===== config.mk =====
export PLATFORM = ihp-sg13g2
export DESIGN_NAME = mem_stage_flat
export DESIGN_NICKNAME = d
export VERILOG_FILES = /design/src/rtl/mem_stage_if.sv /design/src/rtl/mem_stage.sv /design/src/flat_wrapper.sv
export SDC_FILE = /design/constraint.sdc
export NUM_CORES = 1
export LEC_CHECK = 0
export BUFFER_PORTS_ARGS = -buffer_cell sg13g2_buf_2
export CAP_MARGIN = 20
export CORE_MARGIN = 25
export CORE_UTILIZATION = 35
export DETAILED_ROUTE_END_ITERATION = 8
export GPL_TIMING_DRIVEN = 1
export HOLD_SLACK_MARGIN = 0.02
export PLACE_DENSITY = 0.6
export SYNTH_ARGS = -nofsm -noshare
export SYNTH_HDL_FRONTEND = slang
export SYNTH_SLANG_ARGS = --single-unit

===== constraint.sdc =====
create_clock -name clk -period 2.24 [get_ports clk]
set_input_delay 0.336 -clock clk [delete_from_list [all_inputs] [get_ports clk]]
set_output_delay 0.336 -clock clk [all_outputs]
set_load 0.02 [all_outputs]

===== src/rtl/mem_stage_if.sv =====
// Data-memory bus between the MEM stage and the data memory.
// master (mem_stage): drives dmem_req, dmem_we, dmem_addr, dmem_be, dmem_wdata;
//                     receives dmem_rdata and dmem_ack.
// slave  (memory)   : the mirror image.
interface mem_stage_if;
  logic        dmem_req;
  logic        dmem_we;
  logic [31:0] dmem_addr;
  logic [3:0]  dmem_be;
  logic [31:0] dmem_wdata;
  logic [31:0] dmem_rdata;
  logic        dmem_ack;

  modport master (
    output dmem_req, dmem_we, dmem_addr, dmem_be, dmem_wdata,
    input  dmem_rdata, dmem_ack
  );

  modport slave (
    input  dmem_req, dmem_we, dmem_addr, dmem_be, dmem_wdata,
    output dmem_rdata, dmem_ack
  );
endinterface


===== src/rtl/mem_stage.sv =====
// MEM pipeline stage: turns EX/MEM load/store requests into single data-memory
// transactions (IDLE -> BUSY -> DONE), formats load data and drives MEM/WB.
// Ports:
//   clk, reset         : clock, synchronous active-high reset
//   *_in               : EX/MEM controls, address/ALU result, store data, rd
//   dmem               : data-memory bus (master side)
//   reg_write_out, mem_to_reg_out, read_data_out, alu_res_out, write_reg_out
//                      : toward MEM/WB
//   stall              : freezes PC, IF/ID, ID/EX, EX/MEM
//   misalign_err       : one-cycle flag, misaligned access rejected in IDLE
//   bus_err            : one-cycle flag in DONE after an access timed out
module mem_stage (
  input  logic              clk,
  input  logic              reset,
  input  logic              mem_read_in,
  input  logic              mem_write_in,
  input  logic              reg_write_in,
  input  logic              mem_to_reg_in,
  input  logic [1:0]        size_in,
  input  logic              load_unsigned_in,
  input  logic [31:0]       alu_res_in,
  input  logic [31:0]       write_data_in,
  input  logic [4:0]        write_reg_in,
  mem_stage_if.master       dmem,
  output logic              reg_write_out,
  output logic              mem_to_reg_out,
  output logic [31:0]       read_data_out,
  output logic [31:0]       alu_res_out,
  output logic [4:0]        write_reg_out,
  output logic              stall,
  output logic              misalign_err,
  output logic              bus_err
);

  typedef enum logic [1:0] {IDLE = 2'd0, BUSY = 2'd1, DONE = 2'd2} state_t;

  state_t      state, state_next;
  logic [3:0]  cnt;
  logic [31:0] addr_q, wdata_q, rdata_q;
  logic [3:0]  be_q;
  logic        we_q, uns_q, timeout_q;
  logic [1:0]  size_q, ofs_q;

  logic        access, misaligned, start, ack_busy, expire;
  logic [3:0]  cnt_inc;

  function automatic logic is_misaligned(input logic [1:0] size, input logic [1:0] ofs);
    is_misaligned = (size == 2'b01 && ofs[0]) || (size[1] && ofs != 2'b00);
  endfunction

  function automatic logic [3:0] store_be(input logic [1:0] size, input logic [1:0] ofs);
    case (size)
      2'b00:   store_be = 4'b0001 << ofs;
      2'b01:   store_be = ofs[1] ? 4'b1100 : 4'b0011;
      default: store_be = 4'b1111;
    endcase
  endfunction

  function automatic logic [31:0] store_data(input logic [1:0] size, input logic [31:0] wd);
    case (size)
      2'b00:   store_data = {4{wd[7:0]}};
      2'b01:   store_data = {2{wd[15:0]}};
      default: store_data = wd;
    endcase
  endfunction

  // Little-endian lane select; the extension bit is forced to 0 for unsigned loads.
  function automatic logic [31:0] load_fmt(input logic [1:0] size, input logic [1:0] ofs,
                                           input logic uns, input logic [31:0] rd);
    logic [7:0]  b;
    logic [15:0] h;
    b = rd[{ofs, 3'b000} +: 8];
    h = ofs[1] ? rd[31:16] : rd[15:0];
    case (size)
      2'b00:   load_fmt = {{24{b[7] & ~uns}}, b};
      2'b01:   load_fmt = {{16{h[15] & ~uns}}, h};
      default: load_fmt = rd;
    endcase
  endfunction

  assign access     = mem_read_in | mem_write_in;
  assign misaligned = is_misaligned(size_in, alu_res_in[1:0]);
  assign start      = (state == IDLE) && access && !misaligned;
  assign ack_busy   = (state == BUSY) && dmem.dmem_ack;
  assign cnt_inc    = cnt + 4'd1;
  // The 15th BUSY cycle without ack is the last one; an ack in that cycle still wins.
  assign expire     = (state == BUSY) && !dmem.dmem_ack && (cnt_inc == 4'd15);

  // State register
  always_ff @(posedge clk) begin
    if (reset) state <= IDLE;
    else       state <= state_next;
  end

  // Next-state logic
  always_comb begin
    state_next = state;
    case (state)
      IDLE:    if (start) state_next = BUSY;
      BUSY:    if (ack_busy || expire) state_next = DONE;
      DONE:    state_next = IDLE;
      default: state_next = IDLE;
    endcase
  end

  // Request latch, timeout counter and load-data capture
  always_ff @(posedge clk) begin
    if (reset) begin
      cnt       <= '0;
      addr_q    <= '0;
      wdata_q   <= '0;
      be_q      <= '0;
      we_q      <= 1'b0;
      uns_q     <= 1'b0;
      size_q    <= '0;
      ofs_q     <= '0;
      rdata_q   <= '0;
      timeout_q <= 1'b0;
    end else if (start) begin
      cnt       <= '0;
      addr_q    <= {alu_res_in[31:2], 2'b00};
      wdata_q   <= store_data(size_in, write_data_in);
      be_q      <= store_be(size_in, alu_res_in[1:0]);
      we_q      <= mem_write_in;
      uns_q     <= load_unsigned_in;
      size_q    <= size_in;
      ofs_q     <= alu_res_in[1:0];
      timeout_q <= 1'b0;
    end else if (ack_busy) begin
      rdata_q   <= load_fmt(size_q, ofs_q, uns_q, dmem.dmem_rdata);
    end else if (state == BUSY) begin
      cnt       <= cnt_inc;
      if (expire) begin
        timeout_q <= 1'b1;
        rdata_q   <= '0;
      end
    end
  end

  // Output logic
  always_comb begin
    stall         = 1'b0;
    reg_write_out = reg_write_in;
    read_data_out = '0;
    misalign_err  = 1'b0;
    bus_err       = 1'b0;
    dmem.dmem_req = 1'b0;
    dmem.dmem_we  = 1'b0;
    dmem.dmem_be  = '0;
    case (state)
      IDLE: begin
        if (access) begin
          reg_write_out = 1'b0;
          if (misaligned) misalign_err = 1'b1;
          else            stall        = 1'b1;
        end
      end
      BUSY: begin
        stall         = 1'b1;
        reg_write_out = 1'b0;
        dmem.dmem_req = 1'b1;
        dmem.dmem_we  = we_q;
        dmem.dmem_be  = be_q;
      end
      DONE: begin
        read_data_out = rdata_q;
        bus_err       = timeout_q;
        if (timeout_q) reg_write_out = 1'b0;
      end
      default: ;
    endcase
  end

  assign dmem.dmem_addr  = addr_q;
  assign dmem.dmem_wdata = wdata_q;
  assign mem_to_reg_out  = mem_to_reg_in;
  assign alu_res_out     = alu_res_in;
  assign write_reg_out   = write_reg_in;

endmodule


===== src/flat_wrapper.sv =====
// flat-port wrapper written by rule: the top's interface ports become plain ports
module mem_stage_flat 
  (clk, reset, mem_read_in, mem_write_in, reg_write_in, mem_to_reg_in, size_in, load_unsigned_in, alu_res_in, write_data_in, write_reg_in, reg_write_out, mem_to_reg_out, read_data_out, alu_res_out, write_reg_out, stall, misalign_err, bus_err, dmem_dmem_req, dmem_dmem_we, dmem_dmem_addr, dmem_dmem_be, dmem_dmem_wdata, dmem_dmem_rdata, dmem_dmem_ack);
  mem_stage_if dmem_i ();
  input  logic clk;
  input  logic reset;
  input  logic mem_read_in;
  input  logic mem_write_in;
  input  logic reg_write_in;
  input  logic mem_to_reg_in;
  input  logic [1:0] size_in;
  input  logic load_unsigned_in;
  input  logic [31:0] alu_res_in;
  input  logic [31:0] write_data_in;
  input  logic [4:0] write_reg_in;
  output logic reg_write_out;
  output logic mem_to_reg_out;
  output logic [31:0] read_data_out;
  output logic [31:0] alu_res_out;
  output logic [4:0] write_reg_out;
  output logic stall;
  output logic misalign_err;
  output logic bus_err;
  output wire logic [$bits(dmem_i.dmem_req)-1:0] dmem_dmem_req;
  output wire logic [$bits(dmem_i.dmem_we)-1:0] dmem_dmem_we;
  output wire logic [$bits(dmem_i.dmem_addr)-1:0] dmem_dmem_addr;
  output wire logic [$bits(dmem_i.dmem_be)-1:0] dmem_dmem_be;
  output wire logic [$bits(dmem_i.dmem_wdata)-1:0] dmem_dmem_wdata;
  input wire logic [$bits(dmem_i.dmem_rdata)-1:0] dmem_dmem_rdata;
  input wire logic [$bits(dmem_i.dmem_ack)-1:0] dmem_dmem_ack;
  assign dmem_dmem_req = dmem_i.dmem_req;
  assign dmem_dmem_we = dmem_i.dmem_we;
  assign dmem_dmem_addr = dmem_i.dmem_addr;
  assign dmem_dmem_be = dmem_i.dmem_be;
  assign dmem_dmem_wdata = dmem_i.dmem_wdata;
  assign dmem_i.dmem_rdata = dmem_dmem_rdata;
  assign dmem_i.dmem_ack = dmem_dmem_ack;
  mem_stage u_core (.clk(clk), .reset(reset), .mem_read_in(mem_read_in), .mem_write_in(mem_write_in), .reg_write_in(reg_write_in), .mem_to_reg_in(mem_to_reg_in), .size_in(size_in), .load_unsigned_in(load_unsigned_in), .alu_res_in(alu_res_in), .write_data_in(write_data_in), .write_reg_in(write_reg_in), .dmem(dmem_i), .reg_write_out(reg_write_out), .mem_to_reg_out(mem_to_reg_out), .read_data_out(read_data_out), .alu_res_out(alu_res_out), .write_reg_out(write_reg_out), .stall(stall), .misalign_err(misalign_err), .bus_err(bus_err));
endmodule

[Yosys cells after proc, flatten, opt, wreduce, memory -nomap -nowiden]
Index checks and enable logic that the tools add are counted.
Operators by class
  reduce and logical (&&, ||, !) cells: 22
  $add $sub $neg: 1
  bitwise operators: 6
  mux-type cells: 25
  equal/unequal tests: 7
  shift-type cells: 2
Operators by type and width (count)
  $mux W32: 4
  $pmux W32 S2: 2
  $shiftx A32 B6 Y8: 1
  $mux W16: 1
  $mux W1: 10
  $mux W4: 2
  $pmux W4 S2: 1
  $logic_and A1 B1 Y1: 7
  $eq A2 B1 Y1 const B: 3
  $logic_not A2 Y1: 3
  $reduce_and A3 Y1: 2
  $reduce_bool A2 Y1: 3
  $add A4 B1 Y4 const B: 1
  $eq A4 B4 Y1 const B: 1
  $mux W2: 2
  $pmux W2 S2: 1
  $reduce_and A2 Y1: 2
  $shl A1 B2 Y4 const A: 1
  $not A1 Y1: 3
  $pmux W1 S3: 1
  $and A1 B1 Y1: 2
  $eq A2 B2 Y1 const B: 1
  $logic_not A1 Y1: 2
  $logic_or A1 B1 Y1: 2
  5 further kinds: 5
Storage, ports and cells
  bits of input ports: 111
  register bits: 111
  output and inout port bits: 144

[Depth between registers and ports, before layout]
Gate-level depths: netlist of the first run.
  depth after elaboration: 7
  depth in mapped cells: 9
  depth with buffers taken out: 5

[Least setup slack after synthesis of the first run]
No wires, ideal clock.
  path type: input port to output port
  from: input port size_in[0]
  to: output port stall
  required time: 1.904 ns
  setup slack: 0.959 ns
  stages on the path: 7
  arrival time: 0.945 ns
  buffers on the path: 3
  cells stage by stage: nor2_2 buf_8 or2_2 nand2_1 buf_8 buf_4 nand2_1
Between the ends
  longest elaborated chain between the ends: 6
RTL lines
  from (decl): line flat_wrapper.sv:11  | input logic [1:0] size_in;
  $eq A2 B1 Y1: line mem_stage.sv:48  | is_misaligned = (size == 2'b01 && ofs[0]) || (size[1] && ofs != 2'b00);
  $logic_and A1 B1 Y1: line mem_stage.sv:48
  $logic_or A1 B1 Y1: line mem_stage.sv:48
  $mux W1: line mem_stage.sv:154  | if (misaligned) misalign_err = 1'b1;
  $mux W1: line mem_stage.sv:152  | if (access) begin
  $pmux W1 S2: line mem_stage.sv:150  | case (state)
  to (decl): line flat_wrapper.sv:21  | output logic stall;
Every way passes these cells.

[Final worst setup path of the first run]
  from: register u_core.state[1]
  to: output port read_data_out[21]
Between the ends
  longest elaborated chain between the ends: 2
RTL lines
  from (decl): line mem_stage.sv:37  | state_t state, state_next;
  from (signal assigned): line mem_stage.sv:92  | else state <= state_next;
  $eq A2 B2 Y1: line mem_stage.sv:150
  $mux W32: line mem_stage.sv:150
  to (decl): line flat_wrapper.sv:18  | output logic [31:0] read_data_out;
Every way passes these cells.

==> results.md, run 1 <==
* Status: finished with violations
* Failing checks: fanout limit
* Clock latency on the worst-skew pair at ~300 ps
* Number of clock sinks at roughly 110
* TritonCTS Buffers at 17
* Number of distinct library cells after synthesis at 34
* Worst path bufs/invs at 3
* Worst path depth at 5
* Cell Count Post-Placement at 1038
* CP max stage cell: nor2b_1
* Average wire per standard cell at between 20 and 30 um
* Initial core utilization at about 36%
* Hold Vio Cnt, Final at 0
* Max Root-Sink Buffers at 2
* Top cells by count, synth: nand2_1, dfrbpq_1, a21oi_1
* Startpoint type of the worst setup path: flop
* Most frequent cell after synthesis: nand2_1
* Worst reg2reg setup slack at 820 ps
* First-pass iteration count of the detailed router at 4
* Crit path capture type: output pin
* DRT iter0 DRCs at ~210
* Max-fanout violation count at 1
* Crit-path max FO at 8
* CP cell instances: nor2b_1 -> buf_1 -> buf_1 -> and2_1 -> buf_2
* Ratio of cells with drive above 1 in the final layout at a little under a third
* CP Class: reg -> out
* I/O pins at about 260
* Final setup TNS at 0 ps
* Psw at just over 0.001 W
* Via Count at 5346
* Global-route wire length before repair at roughly 43000 um
* Power per cell area at between 300 and 400 mW/mm^2
* Final non-filler cell total at ~1100
* Clock share of power at around a third
* CTS clk-pin slew, worst paths at about 30 ps
* Post-Syn Area at 0.0114 mm^2
* GPL Wtd Cong at 0.573
* # rows at 47
* Cells after Synth at 715
* Core Box Area at roughly 0.032 mm^2
* Logic pwr share at ~13%
* Flop pwr share at between 50% and 60%
* RSZ-0062 raised after global routing: no
* Drt total wl at around 29000 um
* Fin. max-slew vios at 0
* YS warnings at 1
* Min Tclk post-route at about 1800 ps
* CTS resizes at 0
* Worst setup path endpoint: read_data_out[21]
* GR Overflow Total at 0
* Pin count of the biggest net entering global routing at 17
* Sw frac at about a fifth
* Reg-to-Reg Start: u_core.state[0]
* Area grow syn2layout at 26.8%
* Maximum clock rate at ~0.55 GHz
* HP Class: in -> reg
* Worst Clk Skew at around 4.2 ps
* CTS Hold Buffers Added at 0
* Top_reg_cell synth: dfrbpq_1
* Number of nets in the layout at ~1200
* Synth area leaders: dfrbpq_1, nand2_1, a21oi_1, buf_1, a21oi_2
* CTS tree: built
* Sequential area share after synthesis at a little under half
* Reg2reg path depth at 7
* Max_slew headroom at a little under nine tenths
* Worst EP arrival at roughly 1500 ps
* Internal power at between 0.004 and 0.005 W
* Final hold slack at about 210 ps
* Final ANT Viol Nets at 0
* Max incr delay on CP at between 300 and 400 ps
* Clk root buf: buf_8
* Vias in the first global route at roughly 5900
* Reg-to-Reg End: u_core.dmem.dmem_addr[16]
* GRT Overall Usage at 7.29%
* Synth area leader: dfrbpq_1
* Well-Tap Cells at 0
* Number of max-cap violations at 0
* Die H at about 230 um
* Vias per inst at 5.06
* Ant diodes at 0
* Initial antenna violation count at 0
* Req. time, crit path at 1900 ps
* # DRC at 0
* IO Port Bufs at 240
* Die Width at around 230 um
* VDD IR-drop max at 8.15 mV
* Period utilization at 80.6%
* H-tree depth at 4
* Die area at 0.0532 mm^2
* Crit. Startpoint: u_core.state[1]
* Share of the synthesized area in the top cell type at between 40 and 50%
* Most frequent CP cell: buf_1
* Leakage at ~1200 nW
* Top delay family on crit path: buffers and inverters
* Setup bufs post-CTS at 0
* #FFs+latches synth at between 100 and 150
* Mean post-synth cell area at 16.0 um^2
* Final HPWL DP at 25100 um
* Final setup violation count at 0
* Worst Max-Slew Pin Slew at 367 ps
[cell families after synthesis]
logic type / synth area share (%)
buffers and inverters: 10.4
and+or+nand+nor: 25.2
other: 0.127
DFF: 47.6
muxes: 2.86
AOI/OAI and AO/OA: 13.3
xor gates and xnor gates: 0.508
[worst min-delay path by stage]
stage                       from                         to  slack [ps]  cells after the start
3_5_place_dp   u_core.rdata_q[6]          u_core.rdata_q[6]         290                      2
6_report          alu_res_in[11]  u_core.dmem.dmem_addr[11]         210                      3
4_1_cts           alu_res_in[11]  u_core.dmem.dmem_addr[11]         190                      3
2_1_floorplan  u_core.rdata_q[0]          u_core.rdata_q[0]         260                      2
5_1_grt           alu_res_in[11]  u_core.dmem.dmem_addr[11]         180                      3
3_3_place_gp   u_core.rdata_q[5]          u_core.rdata_q[5]         270                      2
[flip-flops by register name, indices dropped and copies added (netlist names)]
signal and count:
u_core.cnt 4, u_core.state 2, u_core.rdata_q 32, u_core.timeout_q 1, u_core.dmem.dmem_addr 30, u_core.uns_q 1
u_core.we_q 1, u_core.ofs_q 2, u_core.size_q 2, u_core.dmem.dmem_wdata 32, u_core.be_q 4
[area by class of cell]
| cell class | instances | area (um^2) |
|---|---|---|
| Tie cell | 113 | 820 |
| Timing Repair Buffer | 305 | 2650 |
| Inverter | 6 | 36.3 |
| Clock inverter | 1 | 5.44 |
| Clock buffer | 17 | 749 |
| Multi-Input combinational cell | 503 | 4790 |
| Sequential cell | 111 | 5440 |
| Fill cell | 2012 | 17500 |
[cell usage in the layout, fill, tap and decap left out, types with 5 or more instances in the layout]
cell        n
buf_2     241
nand2_1   121
dfrbpq_1  111
tiehi     111
a21oi_1    64
buf_1      64
nor2_1     51
and2_1     43
nand2_2    36
nor3_1     31
a21oi_2    27
o21ai_1    26
nor2b_1    19
mux2_1     18
nand3_1    18
a21o_1     17
buf_16     16
a22oi_1     9
nor3_2      6
inv_1       5
nand2b_1    5
[power groups by stage]
stage / sequential, W / clock, W / combinational, W
finish: 0.00289 / 0.00164 / 0.000646
global route: 0.00290 / 0.00175 / 0.000720
CTS: 0.00290 / 0.00168 / 0.000656
detailed placement: 0.00292 / 0 / 0.000654
global placement: 0.00292 / 0 / 0.000650
floorplan: 0.00295 / 0 / 0.000415
[layer usage]
| metal | track usage [%] | wire length [um] | vias up |
|---|---|---|---|
| Metal3 | 12.0 | 13300 | 49 |
| Metal1 | - | - | 2971 |
| Metal4 | 0 | 276 | 0 |
| Metal2 | 17.8 | 15900 | 2326 |
| Metal5 | 0 | 0 | - |
[worst min-delay path, delay by kind of cell]
family / cells / cell delay, ps
buffers and inverters: 1 / 60
and+or+nand+nor: 1 / 30
AOI/OAI and AO/OA: 1 / 40
[metrics by stage]
stage | cell area [um^2] | util (%) | worst slack, ps | total power, W
after floorplan | 12200 | - | 959 | 0.00337
after global placement | 13700 | 43.0 | 677 | 0.00357
after detailed placement | 13700 | 43.0 | 593 | 0.00357
after CTS | 14500 | 45.3 | 351 | 0.00523
after global routing | 14500 | 45.3 | 252 | 0.00538
final | 14500 | 45.3 | 434 | 0.00518
(Power assumes the default switching activity.)
==> inputs of run 2 (changes only) <==
--- a/config.mk
+++ b/config.mk
@@ -12,7 +12,7 @@
 export DETAILED_ROUTE_END_ITERATION = 8
 export GPL_TIMING_DRIVEN = 1
 export HOLD_SLACK_MARGIN = 0.02
-export PLACE_DENSITY = 0.6
+export PLACE_DENSITY = 0.63
 export SYNTH_ARGS = -nofsm -noshare
 export SYNTH_HDL_FRONTEND = slang
 export SYNTH_SLANG_ARGS = --single-unit
==> constraint.sdc (replaced) <==
create_clock -name clk -period 1.63 [get_ports clk]
set_input_delay 0.2445 -clock clk [delete_from_list [all_inputs] [get_ports clk]]
set_output_delay 0.2445 -clock clk [all_outputs]
set_load 0.02 [all_outputs]
==> run 2 against run 1 <==
The run still ends with fanout limit unresolved. Combinational power rose by 40%. Global-route usage barely moved. Sequential power rose by 38%. Critical path depth rose by 1. Sequential cell count did not move. Register-to-register slack got worse by 460 ps. Critical endpoint is now read_data_out[26]. Highest routed layer unchanged.
==> results.md, run 2 (same netlist as run 1, synthesis figures left out) <==
* Pin count of the biggest net entering global routing at 17
* Die H at approximately 230 um
* GR Util Metal4 at 0%
* Initial antenna violation count at 0
* Failing checks: fanout limit
* Final HPWL DP at ~25000 um
* Worst Max-Slew Pin Slew at between 300 and 400 ps
* # rows at 47
* Core Box Area at about 0.032 mm^2
* Worst EP arrival at 1240 ps
* Max_slew headroom at roughly 86%
* HP Class: in -> reg
* Die Width at ~230 um
* Final core occ at between 40% and 50%
* Worst path bufs/invs at 4
* Clk root buf: buf_8
* Power Total at 0.00714 W
* Worst reg2reg setup slack at approximately 360 ps
* GPL Wtd Cong at 0.567
* TritonCTS Buffers at 17
* Metal2 usage at 17.9%
* Global-route wire length before repair at between 40000 and 50000 um
* Commonest non-fill, non-tap cell in the layout: buf_2
* GRT Overall Usage at roughly 7.3%
* Worst Clk Skew at between 15 and 20 ps
* Min Tclk post-route at 1480 ps
* Crit path capture type: output pin
* Leakage at between 1000 and 1500 nW
* Max-fanout violation count at 1
* Drt total wl at 29700 um
* Vias per inst at 5.22
* Reg-to-Reg Start: u_core.ofs_q[1]
* IO Port Bufs at 240
* Average wire per standard cell at roughly 28 um
* Number of nets in the layout at 1174
* CP cell instances: nor2b_2 -> buf_2 -> buf_2 -> buf_1 -> and2_1 -> buf_2
* CTS tree: built
* Top Usage Layer GRT: Metal2
* RSZ-0062 raised after global routing: no
* Worst Hold Launch: alu_res_in[28]
* Ant diodes at 0
* Ratio of cells with drive above 1 in the final layout at 32.5%
* Hold EP: u_core.dmem.dmem_addr[28]
* GRT Metal3 Usage at approximately an eighth
* Setup bufs post-CTS at 0
* Area grow syn2layout at 27.6%
* Reg-to-Reg End: u_core.rdata_q[12]
* Via Count at approximately 5500
* Max Root-Sink Buffers at 2
* Crit. Startpoint: u_core.state[1]
* Maximum clock rate at between 0.6 and 0.7 GHz
* Power per cell area at 490 mW/mm^2
* Initial core utilization at between 30% and 40%
* Die area at ~0.053 mm^2
* # DRC at 0
* Crit-path max FO at 8
* Startpoint type of the worst setup path: flop
* Max incr delay on CP at approximately 220 ps
* CP Class: reg -> out
* Number of clock sinks at 111
* Final ANT Viol Nets at 0
* GR Overflow Total at 0
* Fin. max-slew vios at 0
* CP max stage cell: dfrbpq_1
* Reg2reg path depth at 7
* Fillcell total at approximately 2000
* Number of max-cap violations at 0
* Hold Vio Cnt, Final at 0
* H-tree depth at 4
* Top delay family on crit path: buffers and inverters
* Hold depth at 3
* Vias in the first global route at approximately 6000
* Most frequent CP cell: buf_2
* I/O pins at 255
* First-pass iteration count of the detailed router at 4
* Period utilization at about 90%
* Final setup TNS at 0 ps
* CTS clk-pin slew, worst paths at 30 ps
* Well-Tap Cells at 0
* Req. time, crit path at between 1000 and 1500 ps
* Clock latency on the worst-skew pair at roughly 310 ps
* DRT iter0 DRCs at 263
* Status: finished with violations
* Final setup violation count at 0
* VDD IR-drop max at between 10 and 15 mV
* Most frequent cells in the layout: buf_2, nand2_1, dfrbpq_1, tiehi, a21oi_1
-- run 2: changes by cell type in the layout (fill, tap and decap cells not counted) --
cell / delta
buf_2: +8
buf_1: -4
buf_4: +1
buf_8: +1
nor2b_1: -1
nor2b_2: +1
-- run 2: how the worst max path moves through the flow --
stage / to / cells past startpoint
after floorplan: stall / 7
after global placement: u_core.dmem.dmem_addr[25] / 8
after detailed placement: u_core.dmem.dmem_addr[23] / 8
after CTS: read_data_out[26] / 6
after global routing: read_data_out[11] / 5
final: read_data_out[26] / 6
-- run 2: per-layer routing --
| layer | part of all wire (%) | wire length [um] |
|---|---|---|
| Metal2 | 52 | 15600 |
| Metal3 | 45 | 13500 |
| Metal4 | 2.1 | 627 |
| Metal5 | 0 | 0 |
-- run 2: through the flow --
stage / std cells / setup slack, ps / area, um^2 / hold WS [ps]
2_1_floorplan: 826 / 532 / 12200 / 261
6_report: 1062 / 149 / 14600 / 115
3_3_place_gp: 1044 / 232 / 13800 / 276
4_1_cts: 1062 / 18.0 / 14600 / 92.0
3_5_place_dp: 1044 / 228 / 13800 / 279
5_1_grt: 1062 / 2.15 / 14600 / 74.6
-- run 2: worst reg2reg max path, delay by kind of cell, from the launching register on --
family                 cells  stage delay, ps
AO/OA/AOI/OAI              4             420
buffers and inverters      2             390
flip-flops                 1             250
AND/OR/NAND/NOR            1              80
-- run 2: power breakdown --
part	switching, W	internal, W
Sequential	0.0000634	0.00391
Clock	0.000780	0.00147
Combinational	0.000558	0.000349
-- run 2: repair_timing --
action | 4_1_cts | 5_1_grt
hold buffers | 0 | 0
endpoints found under the setup margin | 0 | 20
gates resized for setup | 0 | 3
-- run 2: cell type report --
| cell class | instances | area (um^2) | area share, % |
|---|---|---|---|
| Sequential cell | 111 | 5440 | 37.3 |
| Multi-Input combinational cell | 503 | 4800 | 32.9 |
| Timing Repair Buffer | 311 | 2730 | 18.7 |
| Tie cell | 113 | 820 | 5.63 |
| Clock buffer | 17 | 749 | 5.14 |
| Inverter | 6 | 36.3 | 0.249 |
| Clock inverter | 1 | 5.44 | 0.0373 |
==> inputs of run 3 (changes only) <==
--- a/config.mk
+++ b/config.mk
@@ -7,6 +7,7 @@
 export LEC_CHECK = 0
 export BUFFER_PORTS_ARGS = -buffer_cell sg13g2_buf_2
 export CAP_MARGIN = 20
+export CORE_ASPECT_RATIO = 0.9
 export CORE_MARGIN = 25
 export CORE_UTILIZATION = 35
 export DETAILED_ROUTE_END_ITERATION = 8
==> run 3 against run 2 <==
The flow still finishes with violations (fanout limit). Total power is 0.37% higher. Register-to-register slack worse by 20 ps. Wire length about the same. Fmax shrank 0.31%. Core utilization grew 0.99 points. Final cell count increased by 0.28%. Combinational power is 2.3% higher. Sequential power is essentially flat. Via count down 1.7%. Sequential share of layout area down 0.28 points. Final area increased by 0.76%. Clock power barely moved. Critical endpoint is now read_data_out[10].
==> results.md, run 3 (same netlist as run 1, synthesis figures left out) <==
* Status: finished with violations
* Metal2 usage at between 10% and 20%
* Placed Area at roughly 0.014 mm^2
* Die area at between 0.05 and 0.06 mm^2
* Worst EP arrival at between 1000 and 1500 ps
* H-tree depth at 4
* RSZ-0062 raised after global routing: no
* Vias in the first global route at between 5000 and 6000
* Max Root-Sink Buffers at 2
* Drt total wl at 29700 um
* Final setup TNS at 0 ps
* Final ANT Viol Nets at 0
* DRT iter0 DRCs at a little over 300
* Maximum clock rate at roughly 0.67 GHz
* CP Class: reg -> out
* Pin count of the biggest net entering global routing at 17
* Fin. max-slew vios at 0
* Worst Max-Slew Pin Slew at 324 ps
* CTS tree: built
* GPL Wtd Cong at ~0.59
* Max_slew headroom at slightly below 90%
* # DRC at 0
* # rows at 44
* Ratio of cells with drive above 1 in the final layout at 32.7%
* Max incr delay on CP at 250 ps
* CTS clk-pin slew, worst paths at ~30 ps
* Leakage at 1130 nW
* Die Width at 240 um
* Final setup violation count at 0
* TritonCTS Buffers at 17
* I/O pins at 255
* Min Tclk post-route at around 1500 ps
* Initial antenna violation count at 0
* Area grow syn2layout at 28.5%
* Final core occ at a little under half
* IO Port Bufs at 240
* Die H at between 200 and 250 um
* Number of nets in the layout at between 1000 and 1500
* Top Usage Layer GRT: Metal2
* Ant diodes at 0
* Max-fanout violation count at 1
* Global-route wire length before repair at around 43000 um
* Initial core utilization at between 30% and 40%
* HP Class: in -> reg
* Final setup margin at roughly 140 ps
* CP cell instances: nor2b_2 -> buf_2 -> buf_2 -> and2_1 -> buf_2
* Core Box Area at 0.0315 mm^2
* Clk root buf: buf_8
* GRT Metal3 Usage at roughly 12%
* Clock latency on the worst-skew pair at roughly 300 ps
* Power Total at between 0.007 and 0.008 W
* Design Area, Final at between 0.01 and 0.015 mm^2
* Startpoint type of the worst setup path: flop
* VDD IR-drop max at between 10 and 15 mV
* Power per cell area at between 400 and 500 mW/mm^2
* Via Count at 5450
* Final HPWL DP at 25000 um
* CP max stage cell: dfrbpq_1
* GR Overflow Total at 0
* Hold Vio Cnt, Final at 0
* Number of max-cap violations at 0
* GR Util Metal4 at 0%
* Crit-path max FO at 8
* Crit path capture type: output pin
* Vias per inst at slightly above 5
* Pre-CTS setup slack at 234 ps
* Most frequent cells in the layout: buf_2, nand2_1, dfrbpq_1, tiehi, a21oi_1
* Commonest non-fill, non-tap cell in the layout: buf_2
* First-pass iteration count of the detailed router at 4
* Worst Clk Skew at between 5 and 6 ps
* Period utilization at 91.1%
* Average wire per standard cell at approximately 28 um
* Most frequent CP cell: buf_2
* Well-Tap Cells at 0
* CTS Hold Buffers Added at 0
* GRT Overall Usage at 7.30%
* Number of clock sinks at ~110
* Failing checks: fanout limit
* Req. time, crit path at between 1000 and 1500 ps
-- run 3: cell count changes in the layout (fill, tap and decap cells not counted) --
| cell | change |
|---|---|
| buf_8 | +5 |
| buf_2 | -4 |
| buf_4 | +2 |
-- run 3: worst max-delay path: cells and delay by family, from the launching register on --
| family | cells | cell delay (ps) |
|---|---|---|
| buffers and inverters | 3 | 390 |
| AND/OR/NAND/NOR | 2 | 310 |
| flip-flops | 1 | 250 |
-- run 3: path summary, 6_finish.rpt --
path	startpoint	to	slack (ps)	cells after the start
setup / recovery	u_core.state[1]	read_data_out[10]	140	5
setup reg to reg	u_core.state[1]	u_core.dmem.dmem_addr[3]	340	6
hold reg to reg	u_core.rdata_q[1]	u_core.rdata_q[1]	280	2
hold / removal	alu_res_in[2]	u_core.dmem.dmem_addr[2]	120	3
-- run 3: per-layer routing --
| layer | routed length, um | up-vias |
|---|---|---|
| Metal1 | - | 2991 |
| Metal2 | 15300 | 2408 |
| Metal3 | 13900 | 51 |
| Metal4 | 417 | 0 |
| Metal5 | 0 | - |
-- run 3: stage by stage --
step,hold WS [ps],std cells
after floorplan,261,826
after global placement,272,1045
after detailed placement,278,1045
after CTS,85.8,1063
after global routing,87.0,1065
final,117,1065
-- run 3: power by group --
group	internal, W	total, W	switching [W]
clock	0.00147	0.00226	0.000784
combinational	0.000372	0.000928	0.000556
sequential	0.00391	0.00398	0.0000662
total	0.00576	0.00716	0.00141
-- run 3: what timing repair did --
action,CTS,global route
setup buffers,0,2
gates resized for setup,1,1
setup endpoints to repair,9,9
-- run 3: area by class of cell --
class	count	area, um^2
clock buffer	17	749
multi-input combinational	503	4800
fill	1937	16800
clock inverter	1	5.44
sequential	111	5440
inverter	6	36.3
timing repair buffer	314	2840
tie	113	820
